This design was run with modified .lib files in place of the original ASAP7 PDK's. Gate delays, capacitances and power were changed (see the excerpt below), so these are not the results of the original ASAP7. The PDK's .lef, .gds and wire RC files are unchanged.

File: src/rtl/muldiv_unit.sv
// Iterative RV32M multiply/divide unit. Operands are reduced to magnitudes on accept;
// 32 shift-add (multiply) or restoring (divide) steps follow, then a sign fix and an
// opcode select load the result register. Divide-by-zero and signed overflow bypass
// the iteration and finish in a single cycle.
module muldiv_unit #(
  parameter int unsigned XLEN = 32
) (
  input  logic            clk,
  input  logic            reset,
  input  logic            start,
  input  logic [2:0]      funct3,
  input  logic [XLEN-1:0] a,
  input  logic [XLEN-1:0] b,
  output logic            busy,
  output logic            done,
  output logic [XLEN-1:0] result
);

  typedef enum logic [1:0] {StIdle, StRun, StDone} state_e;

  state_e      state_q;
  logic [2:0]  op_q;
  logic        neg_a_q, neg_b_q;
  logic [31:0] mag_a_q, mag_b_q;
  logic [5:0]  cnt_q;
  logic [63:0] acc_q;
  logic [31:0] result_q;

  logic        a_signed, b_signed, in_neg_a, in_neg_b;
  logic [31:0] in_mag_a, in_mag_b;
  logic        div_zero, div_ovf;
  logic [31:0] fast_res;

  // Accept-time decode: operand signedness, magnitudes and fast-path detection.
  always_comb begin
    a_signed = (funct3 == 3'b001) || (funct3 == 3'b010) || (funct3 == 3'b100) ||
               (funct3 == 3'b110);
    b_signed = (funct3 == 3'b001) || (funct3 == 3'b100) || (funct3 == 3'b110);
    in_neg_a = a_signed & a[31];
    in_neg_b = b_signed & b[31];
    in_mag_a = in_neg_a ? (32'd0 - a) : a;
    in_mag_b = in_neg_b ? (32'd0 - b) : b;
    div_zero = funct3[2] && (b == 32'd0);
    div_ovf  = funct3[2] && !funct3[0] && (a == 32'h8000_0000) && (b == 32'hFFFF_FFFF);
    fast_res = 32'd0;
    if (div_zero) begin
      fast_res = funct3[1] ? a : 32'hFFFF_FFFF;
    end else if (div_ovf) begin
      fast_res = funct3[1] ? 32'd0 : 32'h8000_0000;
    end
  end

  logic [4:0]  bit_idx;
  logic [63:0] mul_add;
  logic [32:0] rem33, trial;
  logic [63:0] acc_nxt;
  logic [63:0] prod;
  logic [31:0] quot, rem, final_res;

  // One iteration step plus the sign fix / select used on the last step.
  always_comb begin
    bit_idx = 5'd31 - cnt_q[4:0];
    mul_add = mag_b_q[cnt_q[4:0]] ? ({32'd0, mag_a_q} << cnt_q[4:0]) : 64'd0;
    // Remainder in acc[63:32], quotient shifts into acc[31:0]; dividend bits come MSB-first.
    rem33   = {acc_q[63:32], mag_a_q[bit_idx]};
    trial   = rem33 - {1'b0, mag_b_q};
    if (op_q[2]) begin
      acc_nxt = trial[32] ? {rem33[31:0], acc_q[30:0], 1'b0}
                          : {trial[31:0], acc_q[30:0], 1'b1};
    end else begin
      acc_nxt = acc_q + mul_add;
    end
    prod = (neg_a_q ^ neg_b_q) ? (64'd0 - acc_nxt) : acc_nxt;
    quot = (neg_a_q ^ neg_b_q) ? (32'd0 - acc_nxt[31:0]) : acc_nxt[31:0];
    rem  = neg_a_q ? (32'd0 - acc_nxt[63:32]) : acc_nxt[63:32];
    unique case (op_q)
      3'b000:                 final_res = prod[31:0];
      3'b001, 3'b010, 3'b011: final_res = prod[63:32];
      3'b100, 3'b101:         final_res = quot;
      default:                final_res = rem;
    endcase
  end

  // Control FSM and datapath registers.
  always_ff @(posedge clk or posedge reset) begin
    if (reset) begin
      state_q  <= StIdle;
      op_q     <= 3'd0;
      neg_a_q  <= 1'b0;
      neg_b_q  <= 1'b0;
      mag_a_q  <= 32'd0;
      mag_b_q  <= 32'd0;
      cnt_q    <= 6'd0;
      acc_q    <= 64'd0;
      result_q <= 32'd0;
    end else begin
      case (state_q)
        StIdle: begin
          if (start) begin
            op_q    <= funct3;
            neg_a_q <= in_neg_a;
            neg_b_q <= in_neg_b;
            mag_a_q <= in_mag_a;
            mag_b_q <= in_mag_b;
            cnt_q   <= 6'd0;
            acc_q   <= 64'd0;
            if (div_zero || div_ovf) begin
              result_q <= fast_res;
              state_q  <= StDone;
            end else begin
              state_q  <= StRun;
            end
          end
        end
        StRun: begin
          acc_q <= acc_nxt;
          cnt_q <= cnt_q + 6'd1;
          if (cnt_q == 6'd31) begin
            result_q <= final_res;
            state_q  <= StDone;
          end
        end
        StDone:  state_q <= StIdle;
        default: state_q <= StIdle;
      endcase
    end
  end

  assign busy   = (state_q != StIdle);
  assign done   = (state_q == StDone);
  assign result = result_q;

endmodule
File: config.mk
export PLATFORM = asap7
export DESIGN_NAME = muldiv_unit
export DESIGN_NICKNAME = d
export VERILOG_FILES = /design/src/rtl/muldiv_unit.sv
export SDC_FILE = /design/constraint.sdc
export NUM_CORES = 1
export LEC_CHECK = 0
export ABC_AREA = 1
export BC_NLDM_LIB_FILES = /design/modified/asap7sc7p5t_AO_RVT_FF_nldm_211120.lib /design/modified/asap7sc7p5t_INVBUF_RVT_FF_nldm_220122.lib /design/modified/asap7sc7p5t_OA_RVT_FF_nldm_211120.lib /design/modified/asap7sc7p5t_SIMPLE_RVT_FF_nldm_211120.lib /design/modified/asap7sc7p5t_SEQ_RVT_FF_nldm_220123.lib
export BUFFER_PORTS_ARGS = -buffer_cell BUFx2_ASAP7_75t_R
export CAP_MARGIN = 20
export CORE_ASPECT_RATIO = 1.25
export CORE_UTILIZATION = 55
export CORNER = BC
export DETAILED_ROUTE_END_ITERATION = 6
export GPL_ROUTABILITY_DRIVEN = 0
export HOLD_SLACK_MARGIN = 6.0
export PLACE_DENSITY = 0.82
export SLEW_MARGIN = 25
export SYNTH_ARGS = -nofsm -noshare
export SYNTH_HDL_FRONTEND = slang
export SYNTH_SLANG_ARGS = --single-unit
File: constraint.sdc
# times in ps, capacitances in fF
create_clock -name clk -period 1450 [get_ports clk]
set_clock_uncertainty 20 [all_clocks]
set_input_delay 72.5 -clock clk [delete_from_list [all_inputs] [get_ports clk]]
set_output_delay 72.5 -clock clk [all_outputs]
set_load 1 [all_outputs]
File: asap7_excerpts/config.mk
# Excerpt of asap7/config.mk
# The design's config.mk overrides what is set with ?=.
export DONT_USE_CELLS          = *x1p*_ASAP7* *xp*_ASAP7*
export DONT_USE_CELLS          += SDF* ICG*
export IO_PLACER_H             ?= M4
export IO_PLACER_V             ?= M5
export MIN_ROUTING_LAYER       ?= M2
export MIN_CLK_ROUTING_LAYER   ?= M4
export MAX_ROUTING_LAYER       ?= M7
File: asap7_excerpts/tech.lef
# Excerpt of asap7/lef/asap7_tech_1x_201209.lef
LAYER M1
  TYPE ROUTING ;
  DIRECTION VERTICAL ;
  PITCH 0.036 ;
  WIDTH 0.018 ;
END M1
LAYER M2
  TYPE ROUTING ;
  DIRECTION HORIZONTAL ;
  WIDTH 0.018 ;
  PITCH 0.045 0.036 ;
END M2
LAYER M3
  TYPE ROUTING ;
  DIRECTION VERTICAL ;
  PITCH 0.036 ;
  WIDTH 0.018 ;
END M3
LAYER M4
  TYPE ROUTING ;
  DIRECTION HORIZONTAL ;
  PITCH 0.048 ;
  WIDTH 0.024 ;
END M4
LAYER M5
  TYPE ROUTING ;
  DIRECTION VERTICAL ;
  PITCH 0.048 ;
  WIDTH 0.024 ;
END M5
LAYER M6
  TYPE ROUTING ;
  DIRECTION HORIZONTAL ;
  PITCH 0.064 ;
  WIDTH 0.032 ;
END M6
LAYER M7
  TYPE ROUTING ;
  DIRECTION VERTICAL ;
  PITCH 0.064 ;
  WIDTH 0.032 ;
  TYPE ROUTING ;
  DIRECTION VERTICAL ;
END M7
# Excerpt of asap7/lef/asap7sc7p5t_28_R_1x_220121a.lef
SITE asap7sc7p5t
  CLASS CORE ;
  SIZE 0.054 BY 0.270 ;
END asap7sc7p5t
File: asap7_excerpts/setRC.tcl
# Excerpt of asap7/setRC.tcl
# kohm/um and fF/um, for estimates until the routed wires are extracted.
set_layer_rc -layer M2 -resistance 4.62311E-02 -capacitance 1.84542E-01
set_layer_rc -layer M3 -resistance 3.63251E-02 -capacitance 1.53955E-01
set_layer_rc -layer M4 -resistance 2.03083E-02 -capacitance 1.89434E-01
set_layer_rc -layer M5 -resistance 1.93005E-02 -capacitance 1.71593E-01
set_layer_rc -layer M6 -resistance 1.18619E-02 -capacitance 1.76146E-01
set_layer_rc -layer M7 -resistance 1.25311E-02 -capacitance 1.47030E-01
set_wire_rc -signal -resistance 3.23151E-02 -capacitance 1.73323E-01
set_wire_rc -clock -resistance 5.13971E-02 -capacitance 1.44549E-01
File: asap7_excerpts/modified/cells.lib
/* Modified .lib (not the original ASAP7 values) */
/* An excerpt, not the whole library; the values are the modified ones that the flow read. Cells:
   for some kinds of gate, the type with the most total area after synthesis of run 1. It also
   covers part of the worst setup path after layout of run 1. Some of that path's arcs have their
   delay table, with only the index points near the path's slews and loads. Of an arc's conditions,
   only those that set its delay on the path are kept. The other tables are samples, cut to their
   first index points. All files have the units and conditions of the first. Everything else is left
   out. */
/* /design/modified/asap7sc7p5t_AO_RVT_FF_nldm_211120.lib (modified) */
library (asap7sc7p5t_AO_RVT_FF_nldm_211120) {
  delay_model : table_lookup;
  capacitive_load_unit (1,ff);
  leakage_power_unit : "1pW";
  time_unit : "1ps";
  voltage_unit : "1V";
  input_threshold_pct_fall : 50;
  input_threshold_pct_rise : 50;
  nom_voltage : 0.77;
  output_threshold_pct_fall : 50;
  output_threshold_pct_rise : 50;
  slew_lower_threshold_pct_fall : 10;
  slew_lower_threshold_pct_rise : 10;
  slew_upper_threshold_pct_fall : 90;
  slew_upper_threshold_pct_rise : 90;
  lu_table_template (delay_template_7x7_x1) {
    variable_1 : input_net_transition;
    variable_2 : total_output_net_capacitance;
  }
  cell (AO21x1_ASAP7_75t_R) {
    area : 0.08748;
    leakage_power () {
      value : 191.915;
    }
    pin (Y) {
      direction : output;
      function : "(A1 * A2) + (B)";
      max_capacitance : 46.08;
      timing () {
        related_pin : "A1";
        timing_sense : positive_unate;
        timing_type : combinational;
        cell_fall (delay_template_7x7_x1) {
          index_1 ("5, 10");
          index_2 ("0.72, 1.44");
          values ( \
            "15.968, 18.414", \
            "17.6396, 20.0842" \
          );
        }
      }
    }
    pin (A1) {
      direction : input;
      capacitance : 0.719209;
    }
    pin (A2) {
      direction : input;
      capacitance : 0.735641;
    }
    pin (B) {
      direction : input;
      capacitance : 0.735977;
    }
  }
}
/* /design/modified/asap7sc7p5t_INVBUF_RVT_FF_nldm_220122.lib (modified) */
library (asap7sc7p5t_INVBUF_RVT_FF_nldm_211120) {
  lu_table_template (delay_template_7x7_x1) {
    variable_1 : input_net_transition;
    variable_2 : total_output_net_capacitance;
  }
  cell (BUFx2_ASAP7_75t_R) {
    area : 0.0729;
    leakage_power () {
      value : 141.775;
    }
    pin (Y) {
      direction : output;
      function : "A";
      max_capacitance : 92.16;
    }
    pin (A) {
      direction : input;
      capacitance : 0.640517;
    }
  }
  cell (BUFx6f_ASAP7_75t_R) {
    area : 0.1458;
    pin (Y) {
      direction : output;
      function : "A";
      max_capacitance : 184.32;
      timing () {
        related_pin : "A";
        timing_sense : positive_unate;
        timing_type : combinational;
        cell_rise (delay_template_7x7_x1) {
          index_1 ("10, 20, 40");
          index_2 ("46.08, 92.16");
          values ( \
            "30.5214, 49.7045", \
            "32.9331, 52.022", \
            "36.2842, 55.3987" \
          );
        }
      }
    }
    pin (A) {
      direction : input;
      capacitance : 1.47981;
    }
  }
  cell (INVx1_ASAP7_75t_R) {
    area : 0.04374;
    leakage_power () {
      value : 42.0749;
    }
    pin (Y) {
      direction : output;
      function : "!A";
      max_capacitance : 46.08;
      timing () {
        related_pin : "A";
        timing_sense : negative_unate;
        timing_type : combinational;
        cell_fall (delay_template_7x7_x1) {
          index_1 ("20, 40");
          index_2 ("2.88, 5.76");
          values ( \
            "15.6512, 23.1616", \
            "20.3768, 29.7024" \
          );
        }
      }
    }
    pin (A) {
      direction : input;
      capacitance : 0.622182;
    }
  }
}
/* /design/modified/asap7sc7p5t_OA_RVT_FF_nldm_211120.lib (modified) */
library (asap7sc7p5t_OA_RVT_FF_nldm_211120) {
  lu_table_template (delay_template_7x7_x1) {
    variable_1 : input_net_transition;
    variable_2 : total_output_net_capacitance;
  }
  power_lut_template (power_template_7x7_x1) {
    variable_1 : input_transition_time;
    variable_2 : total_output_net_capacitance;
  }
  cell (OAI21x1_ASAP7_75t_R) {
    area : 0.11664;
    leakage_power () {
      value : 207.874;
    }
    pin (Y) {
      direction : output;
      function : "(!A1 * !A2) + (!B)";
      max_capacitance : 46.08;
      timing () {
        related_pin : "B";
        timing_sense : negative_unate;
        timing_type : combinational;
        when : "(!A1 * A2)";
        cell_fall (delay_template_7x7_x1) {
          index_1 ("10, 20, 40");
          index_2 ("0.72, 1.44, 2.88");
          values ( \
            "7.23922, 8.71154, 11.4369", \
            "8.99304, 10.9172, 14.1671", \
            "11.2578, 13.7699, 18.0021" \
          );
        }
      }
      internal_power () {
        related_pin : "B";
        when : "(!A1 * A2)";
        rise_power (power_template_7x7_x1) {
          index_1 ("5, 10");
          index_2 ("0.72, 1.44, 2.88");
          values ( \
            "0.363148, 0.37017, 0.379936", \
            "0.354735, 0.358973, 0.367925" \
          );
        }
      }
    }
    pin (A1) {
      direction : input;
      capacitance : 1.20203;
    }
    pin (A2) {
      direction : input;
      capacitance : 1.04655;
    }
    pin (B) {
      direction : input;
      capacitance : 1.33752;
    }
  }
}
/* /design/modified/asap7sc7p5t_SIMPLE_RVT_FF_nldm_211120.lib (modified) */
library (asap7sc7p5t_SIMPLE_RVT_FF_nldm_250407) {
  lu_table_template (delay_template_7x7) {
    variable_1 : input_net_transition;
    variable_2 : total_output_net_capacitance;
  }
  power_lut_template (power_template_7x7) {
    variable_1 : input_transition_time;
    variable_2 : total_output_net_capacitance;
  }
  cell (AND2x2_ASAP7_75t_R) {
    area : 0.08748;
    cell_leakage_power : 125.204;
    leakage_power () {
      value : 125.204;
    }
    pin (Y) {
      direction : output;
      function : "(A * B)";
      max_capacitance : 92.16;
      timing () {
        related_pin : "A";
        timing_sense : positive_unate;
        timing_type : combinational;
        cell_rise (delay_template_7x7) {
          index_1 ("5, 10, 20");
          index_2 ("1.44, 2.88, 5.76");
          values ( \
            "24.0421, 28.1588, 35.2602", \
            "25.6468, 29.7596, 36.8516", \
            "28.5107, 32.6453, 39.7584" \
          );
        }
      }
    }
    pin (A) {
      direction : input;
      capacitance : 0.667322;
    }
    pin (B) {
      direction : input;
      capacitance : 0.680873;
    }
  }
  cell (MAJx2_ASAP7_75t_R) {
    area : 0.13122;
    cell_leakage_power : 240.937;
    leakage_power () {
      value : 240.937;
    }
    pin (Y) {
      direction : output;
      function : "(A * B) + (A * C) + (B * C)";
      max_capacitance : 92.16;
      timing () {
        related_pin : "A";
        timing_sense : positive_unate;
        timing_type : combinational;
        cell_rise (delay_template_7x7) {
          index_1 ("5, 10, 20");
          index_2 ("1.44, 2.88");
          values ( \
            "19.2577, 22.2371", \
            "20.9314, 23.9062", \
            "24.2422, 27.2082" \
          );
        }
      }
    }
    pin (A) {
      direction : input;
      capacitance : 0.620484;
    }
    pin (B) {
      direction : input;
      capacitance : 1.17566;
    }
    pin (C) {
      direction : input;
      capacitance : 1.01244;
    }
  }
  cell (NAND2x1_ASAP7_75t_R) {
    area : 0.08748;
    cell_leakage_power : 124.139;
    leakage_power () {
      value : 124.139;
    }
    pin (Y) {
      direction : output;
      function : "(!A) + (!B)";
      max_capacitance : 46.08;
      internal_power () {
        related_pin : "B";
        rise_power (power_template_7x7) {
          index_1 ("5, 10");
          index_2 ("0.72, 1.44, 2.88");
          values ( \
            "0.290071, 0.317141, 0.34191", \
            "0.264562, 0.288048, 0.315366" \
          );
        }
      }
    }
    pin (A) {
      direction : input;
      capacitance : 0.949502;
    }
    pin (B) {
      direction : input;
      capacitance : 0.950884;
    }
  }
  cell (NAND3x1_ASAP7_75t_R) {
    area : 0.16038;
    pin (Y) {
      direction : output;
      function : "(!A) + (!B) + (!C)";
      max_capacitance : 46.08;
      timing () {
        related_pin : "B";
        timing_sense : negative_unate;
        timing_type : combinational;
        cell_rise (delay_template_7x7) {
          index_1 ("10, 20, 40");
          index_2 ("0.72, 1.44");
          values ( \
            "9.54466, 11.3481", \
            "12.2606, 14.26", \
            "16.3026, 18.8703" \
          );
        }
      }
    }
    pin (A) {
      direction : input;
      capacitance : 1.2502;
    }
    pin (B) {
      direction : input;
      capacitance : 1.21612;
    }
    pin (C) {
      direction : input;
      capacitance : 1.1734;
    }
  }
  cell (NOR2x1_ASAP7_75t_R) {
    area : 0.08748;
    cell_leakage_power : 72.0205;
    leakage_power () {
      value : 72.0205;
    }
    pin (Y) {
      direction : output;
      function : "(!A * !B)";
      max_capacitance : 46.08;
      timing () {
        related_pin : "A";
        timing_sense : negative_unate;
        timing_type : combinational;
        cell_fall (delay_template_7x7) {
          index_1 ("20, 40");
          index_2 ("0.72, 1.44, 2.88");
          values ( \
            "10.5531, 12.7917, 16.5462", \
            "13.5844, 16.5303, 21.4097" \
          );
        }
      }
    }
    pin (A) {
      direction : input;
      capacitance : 1.40538;
    }
    pin (B) {
      direction : input;
      capacitance : 1.42441;
    }
  }
  cell (OR2x2_ASAP7_75t_R) {
    area : 0.08748;
    cell_leakage_power : 212.53;
    leakage_power () {
      value : 212.53;
    }
    pin (Y) {
      direction : output;
      function : "(A) + (B)";
      max_capacitance : 92.16;
      timing () {
        related_pin : "A";
        timing_sense : positive_unate;
        timing_type : combinational;
        cell_rise (delay_template_7x7) {
          index_1 ("5, 10");
          index_2 ("1.44, 2.88, 5.76");
          values ( \
            "23.1396, 26.9552, 33.6816", \
            "25.6679, 29.4736, 36.2125" \
          );
        }
      }
    }
    pin (A) {
      direction : input;
      capacitance : 0.671719;
    }
    pin (B) {
      direction : input;
      capacitance : 0.669289;
    }
  }
  cell (TIEHIx1_ASAP7_75t_R) {
    area : 0.04374;
    cell_leakage_power : 1.1243;
    leakage_power () {
      value : 1.1243;
    }
    pin (H) {
      direction : output;
      function : "1";
    }
  }
  cell (XOR2x2_ASAP7_75t_R) {
    area : 0.16038;
    cell_leakage_power : 260.238;
    leakage_power () {
      value : 260.238;
    }
    pin (Y) {
      direction : output;
      function : "(A * !B) + (!A * B)";
      max_capacitance : 92.16;
      timing () {
        related_pin : "A";
        timing_sense : non_unate;
        timing_type : combinational;
        cell_rise (delay_template_7x7) {
          index_1 ("5, 10, 20");
          index_2 ("1.44, 2.88");
          values ( \
            "26.7568, 29.7514", \
            "28.4565, 31.4558", \
            "31.4124, 34.4142" \
          );
        }
      }
    }
    pin (A) {
      direction : input;
      capacitance : 1.19499;
    }
    pin (B) {
      direction : input;
      capacitance : 1.29809;
    }
  }
}
/* /design/modified/asap7sc7p5t_SEQ_RVT_FF_nldm_220123.lib (modified) */
library (asap7sc7p5t_SEQ_RVT_FF_nldm_220123) {
  lu_table_template (delay_template_7x7) {
    variable_1 : input_net_transition;
    variable_2 : total_output_net_capacitance;
  }
  power_lut_template (passive_power_template_7x1) {
    variable_1 : input_transition_time;
  }
  cell (DFFASRHQNx1_ASAP7_75t_R) {
    area : 0.37908;
    leakage_power () {
      value : 327.954;
    }
    pin (QN) {
      direction : output;
      function : "IQN";
      max_capacitance : 46.08;
      timing () {
        related_pin : "CLK";
        timing_sense : non_unate;
        timing_type : rising_edge;
        cell_rise (delay_template_7x7) {
          index_1 ("10, 20");
          index_2 ("0.72, 1.44, 2.88");
          values ( \
            "38.459, 42.001, 47.8334", \
            "41.1668, 44.7092, 50.5411" \
          );
        }
      }
    }
    pin (CLK) {
      direction : input;
      capacitance : 0.457868;
      internal_power () {
        when : "(!D * !RESETN * !SETN * !QN)";
        rise_power (passive_power_template_7x1) {
          index_1 ("5, 10, 20");
          values ( \
            "0.197355, 0.194499, 0.191733" \
          );
        }
      }
    }
    pin (D) {
      direction : input;
      capacitance : 0.56732;
    }
    pin (RESETN) {
      direction : input;
      capacitance : 0.730647;
    }
    pin (SETN) {
      direction : input;
      capacitance : 1.05966;
    }
    ff (IQN,IQNN) {
      clear : "!SETN";
      clocked_on : "CLK";
      next_state : "!D";
      preset : "!RESETN";
    }
  }
}
# results with the modified .lib
### Use of the excerpt's cells after synthesis of run 1

Instances and area
* NAND2x1: count 1136, area of all instances 99.377 um^2
* DFFASRHQNx1: count 173, area of all instances 65.581 um^2
* OAI21x1: count 464, area of all instances 54.121 um^2
* NAND3x1: count 319, area of all instances 51.161 um^2
* NOR2x1: count 407, area of all instances 35.604 um^2
* INVx1: count 722, area of all instances 31.580 um^2
* XOR2x2: count 126, area of all instances 20.208 um^2
* AO21x1: count 186, area of all instances 16.271 um^2
* BUFx2: count 112, area of all instances 8.165 um^2
* AND2x2: count 47, area of all instances 4.112 um^2
* OR2x2: count 17, area of all instances 1.487 um^2
* MAJx2: count 11, area of all instances 1.443 um^2
* BUFx6f: count 6, area of all instances 0.875 um^2
* TIEHIx1: count 1, area of all instances 0.044 um^2
* other types (29): count 560, area of all instances 65.260 um^2
* all cells: count 4287, area of all instances 455.290 um^2

### Slew, load and delay along the final worst setup path of run 1

Loads are pin plus wire capacitance. Wire resistance can move a delay away from a plain table lookup.

* kind: reg-to-reg
* clock arrival at the launching flip-flop: 64.4 ps

Arcs
* DFFASRHQNx1: arc CLK -> QN, edges rise -> rise, wire delay to the input 0.0 ps, slew at the input 16.4 ps, fanout 1, output load 1.56 fF, arc delay 44.2 ps
* BUFx6f: arc A -> Y, edges rise -> rise, wire delay to the input 0.1 ps, slew at the input 19.2 ps, fanout 55, output load 71.41 fF, arc delay 24.3 ps
* INVx8: arc A -> Y, edges rise -> fall, wire delay to the input 57.6 ps, slew at the input 188.1 ps, fanout 45, output load 54.35 fF, arc delay 45.6 ps
* NAND2x1: arc B -> Y, edges fall -> rise, wire delay to the input 33.8 ps, slew at the input 138.0 ps, fanout 2, output load 2.66 fF, arc delay 33.0 ps
* NAND3x1: arc A -> Y, edges rise -> fall, wire delay to the input 0.2 ps, slew at the input 38.4 ps, fanout 3, output load 3.61 fF, arc delay 16.4 ps
* NAND3x1: arc B -> Y, edges fall -> rise, wire delay to the input 0.2 ps, slew at the input 36.6 ps, fanout 1, output load 1.30 fF, arc delay 17.6 ps
* NAND3x1: arc B -> Y, edges rise -> fall, wire delay to the input 0.1 ps, slew at the input 42.0 ps, fanout 1, output load 1.17 fF, arc delay 10.2 ps
* NAND2x1: arc B -> Y, edges fall -> rise, wire delay to the input 0.1 ps, slew at the input 23.1 ps, fanout 3, output load 3.59 fF, arc delay 17.3 ps
* NAND2x1: arc B -> Y, edges rise -> fall, wire delay to the input 0.8 ps, slew at the input 25.4 ps, fanout 1, output load 2.53 fF, arc delay 11.9 ps
* NAND2x1: arc B -> Y, edges fall -> rise, wire delay to the input 0.6 ps, slew at the input 25.2 ps, fanout 3, output load 2.97 fF, arc delay 16.6 ps
* INVx1: arc A -> Y, edges rise -> fall, wire delay to the input 0.2 ps, slew at the input 21.1 ps, fanout 3, output load 3.10 fF, arc delay 16.4 ps
* NAND2x1: arc B -> Y, edges fall -> rise, wire delay to the input 0.2 ps, slew at the input 21.8 ps, fanout 3, output load 3.58 fF, arc delay 17.2 ps
* (+15 left out)
* AO21x1: arc A1 -> Y, edges fall -> fall, wire delay to the input 0.0 ps, slew at the input 9.8 ps, fanout 1, output load 1.37 fF, arc delay 19.7 ps
* OAI21x1: arc B -> Y, edges fall -> rise, wire delay to the input 0.1 ps, slew at the input 14.1 ps, fanout 4, output load 5.33 fF, arc delay 12.6 ps
* NOR2x1: arc B -> Y, edges rise -> fall, wire delay to the input 1.0 ps, slew at the input 36.5 ps, fanout 3, output load 4.90 fF, arc delay 24.3 ps
* NAND2x2: arc A -> Y, edges fall -> rise, wire delay to the input 0.4 ps, slew at the input 36.1 ps, fanout 4, output load 7.25 fF, arc delay 22.5 ps
* NOR2x1: arc A -> Y, edges rise -> fall, wire delay to the input 0.5 ps, slew at the input 28.5 ps, fanout 2, output load 2.18 fF, arc delay 16.5 ps
* NAND2x1: arc B -> Y, edges fall -> rise, wire delay to the input 0.1 ps, slew at the input 19.0 ps, fanout 2, output load 2.39 fF, arc delay 13.5 ps
* NAND2x1: arc B -> Y, edges rise -> fall, wire delay to the input 0.2 ps, slew at the input 20.9 ps, fanout 1, output load 1.35 fF, arc delay 8.5 ps
* XOR2x2: arc A -> Y, edges fall -> rise, wire delay to the input 0.1 ps, slew at the input 17.3 ps, fanout 1, output load 1.26 fF, arc delay 30.2 ps
* OAI21x1: arc A2 -> Y, edges rise -> fall, wire delay to the input 0.1 ps, slew at the input 9.7 ps, fanout 1, output load 0.75 fF, arc delay 6.5 ps
* INVx1: arc A -> Y, edges fall -> rise, wire delay to the input 0.1 ps, slew at the input 24.3 ps, fanout 1, output load 1.42 fF, arc delay 13.4 ps
* OAI21x1: arc B -> Y, edges rise -> fall, wire delay to the input 0.1 ps, slew at the input 16.1 ps, fanout 1, output load 1.40 fF, arc delay 9.9 ps
* AOI21x1: arc A2 -> Y, edges fall -> rise, wire delay to the input 0.1 ps, slew at the input 26.1 ps, fanout 1, output load 0.62 fF, arc delay 12.3 ps

* data arrival time: 950.0 ps
* data required time: 1473.2 ps
* slack: 523.1 ps

# results with the modified .lib
==> flow_summary.yaml, run 1 <==
global_route:
  grt.overflow.total: 0
  grt_usage_pct: 15.5
  grt_pass1_wl_um: 18200
  grt_pass1_vias: 32705
  grt_max_degree: 95
timing:
  maxSlewViolCount: 0
  worstMarginPinSlew_ps: 229
  final-hold-violation-count: 0
  setup_viol: 0
  slew_headroom_pct: 28.5
  fin_crit_ps: 927
  finalSetupTns_ps: 0
  timing.final.ws_setup_ps: 523
  fmax_mhz: 1080
  rsz0062_at_grt: "false"
  min_period_over_period_pct: 63.9
  hold_ws_ps: 13.0
synth:
  synth.top_cells.by_count: "NAND2x1 (1136), INVx1 (722), OAI21x1 (464), NOR2x1 (407), NAND3x1 (319)"
  synth_area_leaders: "NAND2x1 (22%), DFFASRHQNx1 (14%), OAI21x1 (12%)"
  synthFlopType: "DFFASRHQNx1"
  synth_area_um2: 455
  syn_avg_cell_area_um2: 0.106
  yosysMostFrequentCell: "NAND2x1"
  synthDominantCellAreaShare_pct: 21.8
  synth-seq-area-share_pct: 14.4
  yosys.area.top_type: "NAND2x1"
  ys_seq_elements: 173
  yosysWarnings: 1
  ys_types: 43
  synthCells: 4287
  synthArstFlopShare_pct: 100
place:
  io_buffers: 103
  place_inst: 4733
  place_hpwl_um: 10400
  place_ws_ps: 591
clock_network:
  cts_resized: 0
  cts_tree: "done"
  cts_made_buffers: 17
  postCtsSetupBuffers: 0
  path_clk_slew_ps: 16
  htreeDepth: 4
  clock_latency_ps: 64
  clk_root_buffer_cell: "BUFx8"
  clock_path_buffers: 2
  clock-sinks: 173
setup_path:
  slowest_delay_ps: 46
  crit_path_end_kind: "flop"
  critPathArrivalTime_ps: 950
  cp_max_fo: 55
  critPathKind: "flop to flop"
  slowest_stage: "INVx8"
  crit_required_ps: 1473
  start_kind: "flop"
  crit_top_cell: "NAND2x1"
routing:
  route.detailed.drc: 0
  drtIter0Drc: 713
  ant_nets: 0
  wl_per_cell_um: 2.59
  dr_total_vias: 36597
  vias_per_cell: 7.67
  firstDrtPassIters: 4
  routed_wl_um: 12400
run:
  maxCapViolCount: 0
outcome:
  status: "finished clean"
final_layout:
  final_cells: 4769
  diodes: 0
  syn_to_final_growth_pct: 5.20
  seq_area_um2: 65.6
  multiInputGateArea_um2: 342
  final.fill_count: 4216
  nNetsFinal: 4531
  drive_above_1_share_pct: 13.8
die:
  ios: 104
  die_width_um: 27.7
  start_util_pct: 55.6
  die_area_um2: 948
  die_h_um: 34.2
  core_region_area_um2: 819
  rows: 118
min_path:
  hold_class: "input pin to flop"
==> sequential cells by signal (all words and copies together), names as in the netlist <==
register,flops
acc_q,64
cnt_q,6
mag_a_q,32
mag_b_q,32
neg_a_q,1
neg_b_q,1
op_q,3
result,32
state_q,2
==> metal layers <==
metal  wire length, um  vias to the layer above  track usage, %
M7                  26                        -           0.218
M6                   4                        8               0
M5                 830                       14            6.87
M4                1600                      372            3.42
M3                6210                     2880            32.8
M2                3690                    19654            32.3
M1                   -                    13669               -
==> final cells by class <==
cell class	instances	share of cell area, %
multi-input combinational	3193	71.4
sequential	173	13.7
inverter	769	7.22
timing repair buffer	133	2.31
tap	296	1.80
tie	173	1.58
clock buffer	19	1.21
clock inverter	13	0.773
==> placed cells by master, fill, tap and decap left out, types with 6 or more instances in the layout <==
master	synthesis	layout
AND4x1	9	9
INVx2	43	45
DFFASRHQNx1	173	173
NOR3x1	12	12
MAJx2	11	11
XOR2x2	126	126
AND3x1	23	23
AND2x2	47	47
NAND2x2	56	56
OAI21x1	464	464
NOR2x1	407	407
TIEHIx1	1	173
BUFx16f	0	20
AO32x1	70	70
NAND3x1	319	319
XNOR2x2	22	22
BUFx6f	6	6
CKINVDCx6p67	0	6
BUFx2	112	106
OR2x2	17	17
INVx1	722	717
AO21x1	186	186
NAND2x1	1136	1136
BUFx3	26	19
NOR2x2	10	10
OA21x2	106	106
AOI21x1	135	135
==> through the flow <==
stage               utilization (%)  instance area, um^2
floorplan                         -                  463
global placement               57.2                  468
detailed placement             57.3                  469
CTS                            58.4                  479
global route                   58.5                  479
finish                         58.5                  479
==> critical path: cells and delay by family, from the launching register on <==
kind,cells,cell delay (ps)
AO/OA/AOI/OAI,7,111
XOR/XNOR,1,30
adder cells (fa/ha/maj),1,26
buffers and inverters,7,183
flip-flops,1,44
AND/OR/NAND/NOR,22,378
==> worst paths after layout <==
kind,start,to,slack [ps],cells past startpoint
max,cnt_q[0]$_DFFE_PP0P_,result[10]$_DFFE_PP0P_,523,38
max in group asynchronous,reset,acc_q[49]$_DFFE_PP0P_,1283,5
max reg2reg,cnt_q[0]$_DFFE_PP0P_,result[10]$_DFFE_PP0P_,523,38
min in group asynchronous,reset,mag_a_q[5]$_DFFE_PP0P_,17,4
min reg2reg,result[6]$_DFFE_PP0P_,result[6]$_DFFE_PP0P_,22,1
min,start,state_q[0]$_DFFE_PP0P_,13,2
==> cell families (layout without fill, tap and decap cells) <==
family                     after synthesis  after routing  share of synthesized area, %
and+or+nand+nor                       2050           2050                          45.7
AOI/OAI and AO/OA                      979            979                          23.7
buffers and inverters                  920            934                          10.5
DFF                                    173            173                          14.4
xor gates and xnor gates               152            152                          5.37
adders and majority gates               12             12                         0.362
other                                    1            173                       0.00961
==> repair_timing <==
item / CTS / global route
hold buffers: 3 / 0
endpoints found under the hold margin: 20 / 0
endpoints found under the setup margin: 0 / 0
Power of run 1 is not shown: default switching activity piles up to over one toggle a cycle in this logic, so the estimate is an artifact.
==> run 2, diff against run 1 <==
clock period = 875 ps   (was 1450 ps; I/O delays follow)
# results with the modified .lib
==> run 2 against run 1 <==
Effect of this change: wire length rose by 2.8%; non-clock buffer count grew 108; register-to-register slack lost 500 ps; die area is the same; via count rose by 2.7%; critical path depth up 2; sequential cell count unchanged; final area increased by 1.4%.
==> flow_summary.yaml, run 2 (synthesis results as in run 1) <==
routing:
  wl_m4_um: 1730
  route.detailed.drc: 0
  vias_per_cell: 7.71
  wl_m3_um: 6350
  wl_m2_um: 3690
  highest_layer: "M7"
  firstDrtPassIters: 7
  routed_wl_um: 12700
  wl_per_cell_um: 2.61
  dr_total_vias: 37571
  ant_nets: 0
  drtIter0Drc: 722
die:
  core_region_area_um2: 819
  ios: 104
  rows: 118
  die_area_um2: 948
  die_h_um: 34.2
  die_width_um: 27.7
  start_util_pct: 55.6
global_route:
  grt.overflow.total: 0
  grt_max_degree: 107
  grt_pass1_vias: 33403
  grt_pass1_wl_um: 18700
  grt_usage_pct: 15.9
setup_path:
  slowest_stage: "DFFASRHQNx1"
  path_delay_family: "simple AND/OR/NAND/NOR gates"
  critPathKind: "flop to flop"
  crit_path_end_kind: "flop"
  critPathArrivalTime_ps: 880
  critPathBufInv: 7
  slowest_delay_ps: 60
  crit_top_cell: "NAND2x1"
  start_kind: "flop"
  cp_max_fo: 54
  crit_required_ps: 899
final_layout:
  final_core_util_pct: 59.3
  drive_above_1_share_pct: 15.8
  largest_reg_flops: 64
  layout_commonest_cell: "NAND2x1"
  nNetsFinal: 4639
  diodes: 0
  syn_to_final_growth_pct: 6.64
  top_register: "acc_q"
  layout_common_cells: "NAND2x1 (1136), INVx1 (717), OAI21x1 (464)"
clock_network:
  htreeDepth: 4
  clock-sinks: 173
  cts_tree: "done"
  cts_made_buffers: 17
  postCtsSetupBuffers: 0
  clock_path_buffers: 2
  clock_latency_ps: 63
  clk_root_buffer_cell: "BUFx8"
  path_clk_slew_ps: 14
run:
  maxCapViolCount: 0
min_path:
  hold_class: "input pin to flop"
power:
  combPwrFrac_pct: 88.3
  power_mw: 6.47
  clkPwrFrac_pct: 5.0
  power_density_nw_per_um2: 13300
  switching_power_mw: 4.16
  seq_power_share_pct: 6.7
  swShare_pct: 64.3
  leakagePower_nw: 531
  internal_power_mw: 2.31
  vdd_drop_max_mv: 5.84
timing:
  hold_ws_ps: 7.36
  fmax_mhz: 1170
  rsz0062_at_grt: "false"
  setup_viol: 0
  worstMarginPinSlew_ps: 281
  fin_crit_ps: 856
  maxSlewViolCount: 0
  min_period_over_period_pct: 97.8
  finalSetupTns_ps: 0
  slew_headroom_pct: 12.0
  final-hold-violation-count: 0
outcome:
  status: "finished clean"
place:
  io_buffers: 103
  place_hpwl_um: 10500
run 2: cell types whose count changed in the layout (fill, tap and decap cells not counted), moves of 2 or more:
cell and delta:
BUFx6f +2, BUFx3 +7, CKINVDCx6p67 -3, CKINVDCx5p33 +2
INVx3 +3, CKINVDCx8 -3, BUFx2 +101
run 2: tightest hold or removal path, cell delays in order:
cell,delay (ps)
BUFx2,13
INVx1,12
NOR2x1,11
AO22x1,17
run 2: worst paths after layout:
| kind | startpoint | to | slack (ps) | cells after the start |
|---|---|---|---|---|
| setup / recovery | cnt_q[0]$_DFFE_PP0P_ | result[20]$_DFFE_PP0P_ | 19 | 40 |
| hold / removal | a[31] | neg_a_q$_DFFE_PP0P_ | 7 | 4 |
| setup reg to reg | cnt_q[0]$_DFFE_PP0P_ | result[20]$_DFFE_PP0P_ | 19 | 40 |
| hold reg to reg | mag_a_q[11]$_DFFE_PP0P_ | mag_a_q[11]$_DFFE_PP0P_ | 21 | 1 |
| max in group asynchronous | reset | acc_q[53]$_DFFE_PP0P_ | 673 | 7 |
| min in group asynchronous | reset | cnt_q[0]$_DFFE_PP0P_ | 9 | 5 |
run 2: final cells by class:
type                            instances  area [um^2]
Inverter                              769         34.6
Fill cell                            4081          333
Clock inverter                          9         2.01
Tap cell                              296         8.63
Multi-Input combinational cell       3193          342
Clock buffer                           21         6.42
Sequential cell                       173         65.6
Timing Repair Buffer                  241         18.7
Tie cell                              173         7.57
run 2: repair_timing:
action	in CTS	in global routing
gates resized for setup	0	0
setup endpoints to repair	0	0
hold buffers	103	1
endpoints found under the hold margin	120	17
run 2: power by group through the flow:
stage	Combinational [mW]	Clock, mW	Sequential [mW]
5_1_grt	5.87	0.331	0.438
3_5_place_dp	5.58	0	0.431
6_report	5.71	0.323	0.433
2_1_floorplan	5.00	0	0.400
3_3_place_gp	5.53	0	0.429
4_1_cts	5.61	0.324	0.429
run 2: through the flow:
stage	worst slack, ps	area (um^2)	instances
after global routing	16.1	486	4875
after global placement	81.6	469	4740
after CTS	58.4	485	4873
final	19.3	486	4875
after detailed placement	72.3	469	4740
after floorplan	198	463	4459
run 2: routing by layer:
layer,GRT usage (%),vias up
M1,-,13885
M2,32.7,20014
M3,33.5,3183
M4,3.86,419
M5,6.50,38
M6,0.157,32
M7,1.30,-
Power figures use the tool's default switching activity.
==> run 3, diff against run 2 <==
ABC_AREA = not set   (was 1)
BUFFER_PORTS_ARGS = not set   (was -buffer_cell BUFx2_ASAP7_75t_R)
DONT_BUFFER_PORTS = 1   (was not set)
PLACE_DENSITY = 0.74   (was 0.82)
# results with the modified .lib
==> run 3 against run 2 <==
Effect of this change: the run now ends with setup timing unresolved; first-iteration DRC count rose by 91%; register-to-register slack got worse by 23 ps; final area is 9.2% higher; wire length up 38%; final cell count fell by 1.9%; fmax shrank 2.6%; worst setup slack worse by 23 ps; count of clock-buffer cells in the layout down 4; worst hold slack improved by 2.4 ps; sequential share of layout area is 1.1 points lower.
==> flow_summary.yaml, run 3 <==
clock_network:
  clock_latency_ps: 63
  cts_tree: "done"
  cts_made_buffers: 17
  path_clk_slew_ps: 11
  clock-sinks: 173
  clock_path_buffers: 2
  htreeDepth: 4
  clk_root_buffer_cell: "BUFx8"
global_route:
  grt_max_degree: 74
  grt_pass1_wl_um: 24100
  grt.overflow.total: 0
  grt_pass1_vias: 38410
  grt_usage_pct: 20.9
final_layout:
  drive_above_1_share_pct: 47.8
  layout_common_cells: "BUFx3 (453), AO21x1 (290), OA21x2 (274)"
  syn_to_final_growth_pct: 15.6
  largest_reg_flops: 64
  final_cells: 4780
  top_register: "acc_q"
  nNetsFinal: 4540
  layout_commonest_cell: "BUFx3"
  diodes: 0
synth:
  yosysMostFrequentCell: "AO21x1"
  yosysWarnings: 1
  synth.top_cells.by_count: "AO21x1 (296), BUFx2 (283), OA21x2 (274), AND2x2 (256), AND3x1 (228)"
  synthArstFlopShare_pct: 100
  yosys.area.top_type: "DFFASRHQNx1"
  synthDominantCellAreaShare_pct: 14.3
  ys_seq_elements: 173
  synthCells: 3834
  synth_area_leaders: "DFFASRHQNx1 (14%), XNOR2x2 (7.6%), OA21x2 (6.1%)"
  synthFlopType: "DFFASRHQNx1"
  syn_avg_cell_area_um2: 0.120
  synth_area_um2: 459
  synth-seq-area-share_pct: 14.3
  ys_types: 52
die:
  start_util_pct: 55.4
  core_region_area_um2: 828
  ios: 104
  die_width_um: 27.8
  die_area_um2: 954
  die_h_um: 34.3
  rows: 119
setup_path:
  slowest_delay_ps: 61
  critPathArrivalTime_ps: 903
  critPathKind: "flop to flop"
  cp_max_fo: 22
  slowest_stage: "AND4x1"
  crit_required_ps: 899
  crit_top_cell: "BUFx6f"
  start_kind: "flop"
  crit_path_end_kind: "flop"
routing:
  wl_per_cell_um: 3.66
  firstDrtPassIters: 6
  dr_total_vias: 46666
  vias_per_cell: 9.76
  route.detailed.drc: 0
  wl_m4_um: 3250
  wl_m3_um: 8210
  wl_m2_um: 4570
  ant_nets: 0
  drtIter0Drc: 1379
  routed_wl_um: 17500
outcome:
  failed_checks: "setup timing"
  status: "complete, but fails checks"
timing:
  setup_viol: 2
  fin_crit_ps: 879
  worstMarginPinSlew_ps: 244
  min_period_over_period_pct: 100
  maxSlewViolCount: 0
  slew_headroom_pct: 23.9
  fmax_mhz: 1140
  final-hold-violation-count: 0
  timing.final.ws_setup_ps: -3.53
place:
  place_ws_ps: -8.76
  io_buffers: 0
  place_hpwl_um: 13800
  place_inst: 4484
run:
  maxCapViolCount: 0
min_path:
  hold_class: "input pin to flop"
## run 3: cell types whose count changed after synthesis, moves of 209 or more
cell     previous run  this run
AND2x2             47       256
NAND2x1          1136       212
INVx1             722       190
OAI21x1           464       108
NOR2x1            407       100
NAND3x1           319        26
## run 3: worst max-delay path: cells and delay by family (launching register included)
kind | cells | cell delay, ps
flops | 1 | 49
xor+xnor | 1 | 29
simple gates | 9 | 397
buf+inv | 8 | 137
compound gates | 8 | 200
## run 3: area by class of cell
class	instances	area (um^2)
tie	173	7.57
inverter	192	8.53
clock inverter	15	4.46
sequential	173	65.6
clock buffer	17	5.31
timing repair buffer	734	63.6
fill	4319	297
tap	298	8.69
multi-input combinational	3178	366
## run 3: through the flow
| stage | area, um^2 | utilization (%) | TNS [ps] | hold WS [ps] |
|---|---|---|---|---|
| 2_1_floorplan | 468 | - | -249 | 15.9 |
| 3_5_place_dp | 498 | 60.2 | -20.0 | 17.7 |
| 4_1_cts | 525 | 63.5 | -0.879 | 6.05 |
| 5_1_grt | 530 | 64.1 | -9.46 | 6.40 |
| 3_3_place_gp | 498 | 60.2 | -13.1 | 18.9 |
| 6_report | 530 | 64.1 | -6.91 | 9.71 |
## run 3: metal layers
metal,part of all wire [%],global-route usage [%]
M2,26,42.7
M4,19,7.93
M7,0.58,1.01
M5,7.5,9.68
M3,47,41.4
M6,0.25,0.189
## run 3: final timing paths
| kind | to | slack (ps) | depth (start not counted) | startpoint |
|---|---|---|---|---|
| max | result[24]$_DFFE_PP0P_ | -4 | 26 | cnt_q[0]$_DFFE_PP0P_ |
| min | mag_b_q[3]$_DFFE_PP0P_ | 10 | 4 | b[3] |
| max reg2reg | result[24]$_DFFE_PP0P_ | -4 | 26 | cnt_q[0]$_DFFE_PP0P_ |
| min reg2reg | result[15]$_DFFE_PP0P_ | 20 | 1 | result[15]$_DFFE_PP0P_ |
| max in group asynchronous | acc_q[40]$_DFFE_PP0P_ | 755 | 5 | reset |
| min in group asynchronous | mag_b_q[6]$_DFFE_PP0P_ | 15 | 5 | reset |
## run 3: kinds of logic after synthesis
logic type                 synth area share (%)
AOI/OAI and AO/OA                          39.4
and+or+nand+nor                            28.3
buffers and inverters                      6.49
xor gates and xnor gates                   9.79
DFF                                        14.3
adders and majority gates                  1.73
other                                   0.00954
## run 3: repair_timing
action | in CTS | in global routing
hold buffers | 231 | 0
setup buffers | 1 | 27
endpoints found under the hold margin | 173 | 0
endpoints found under the setup margin | 5 | 23
pin swaps | 4 | 56
resized for setup | 3 | 43
cloned | 0 | 5
Power of run 3 is left out for the same reason.
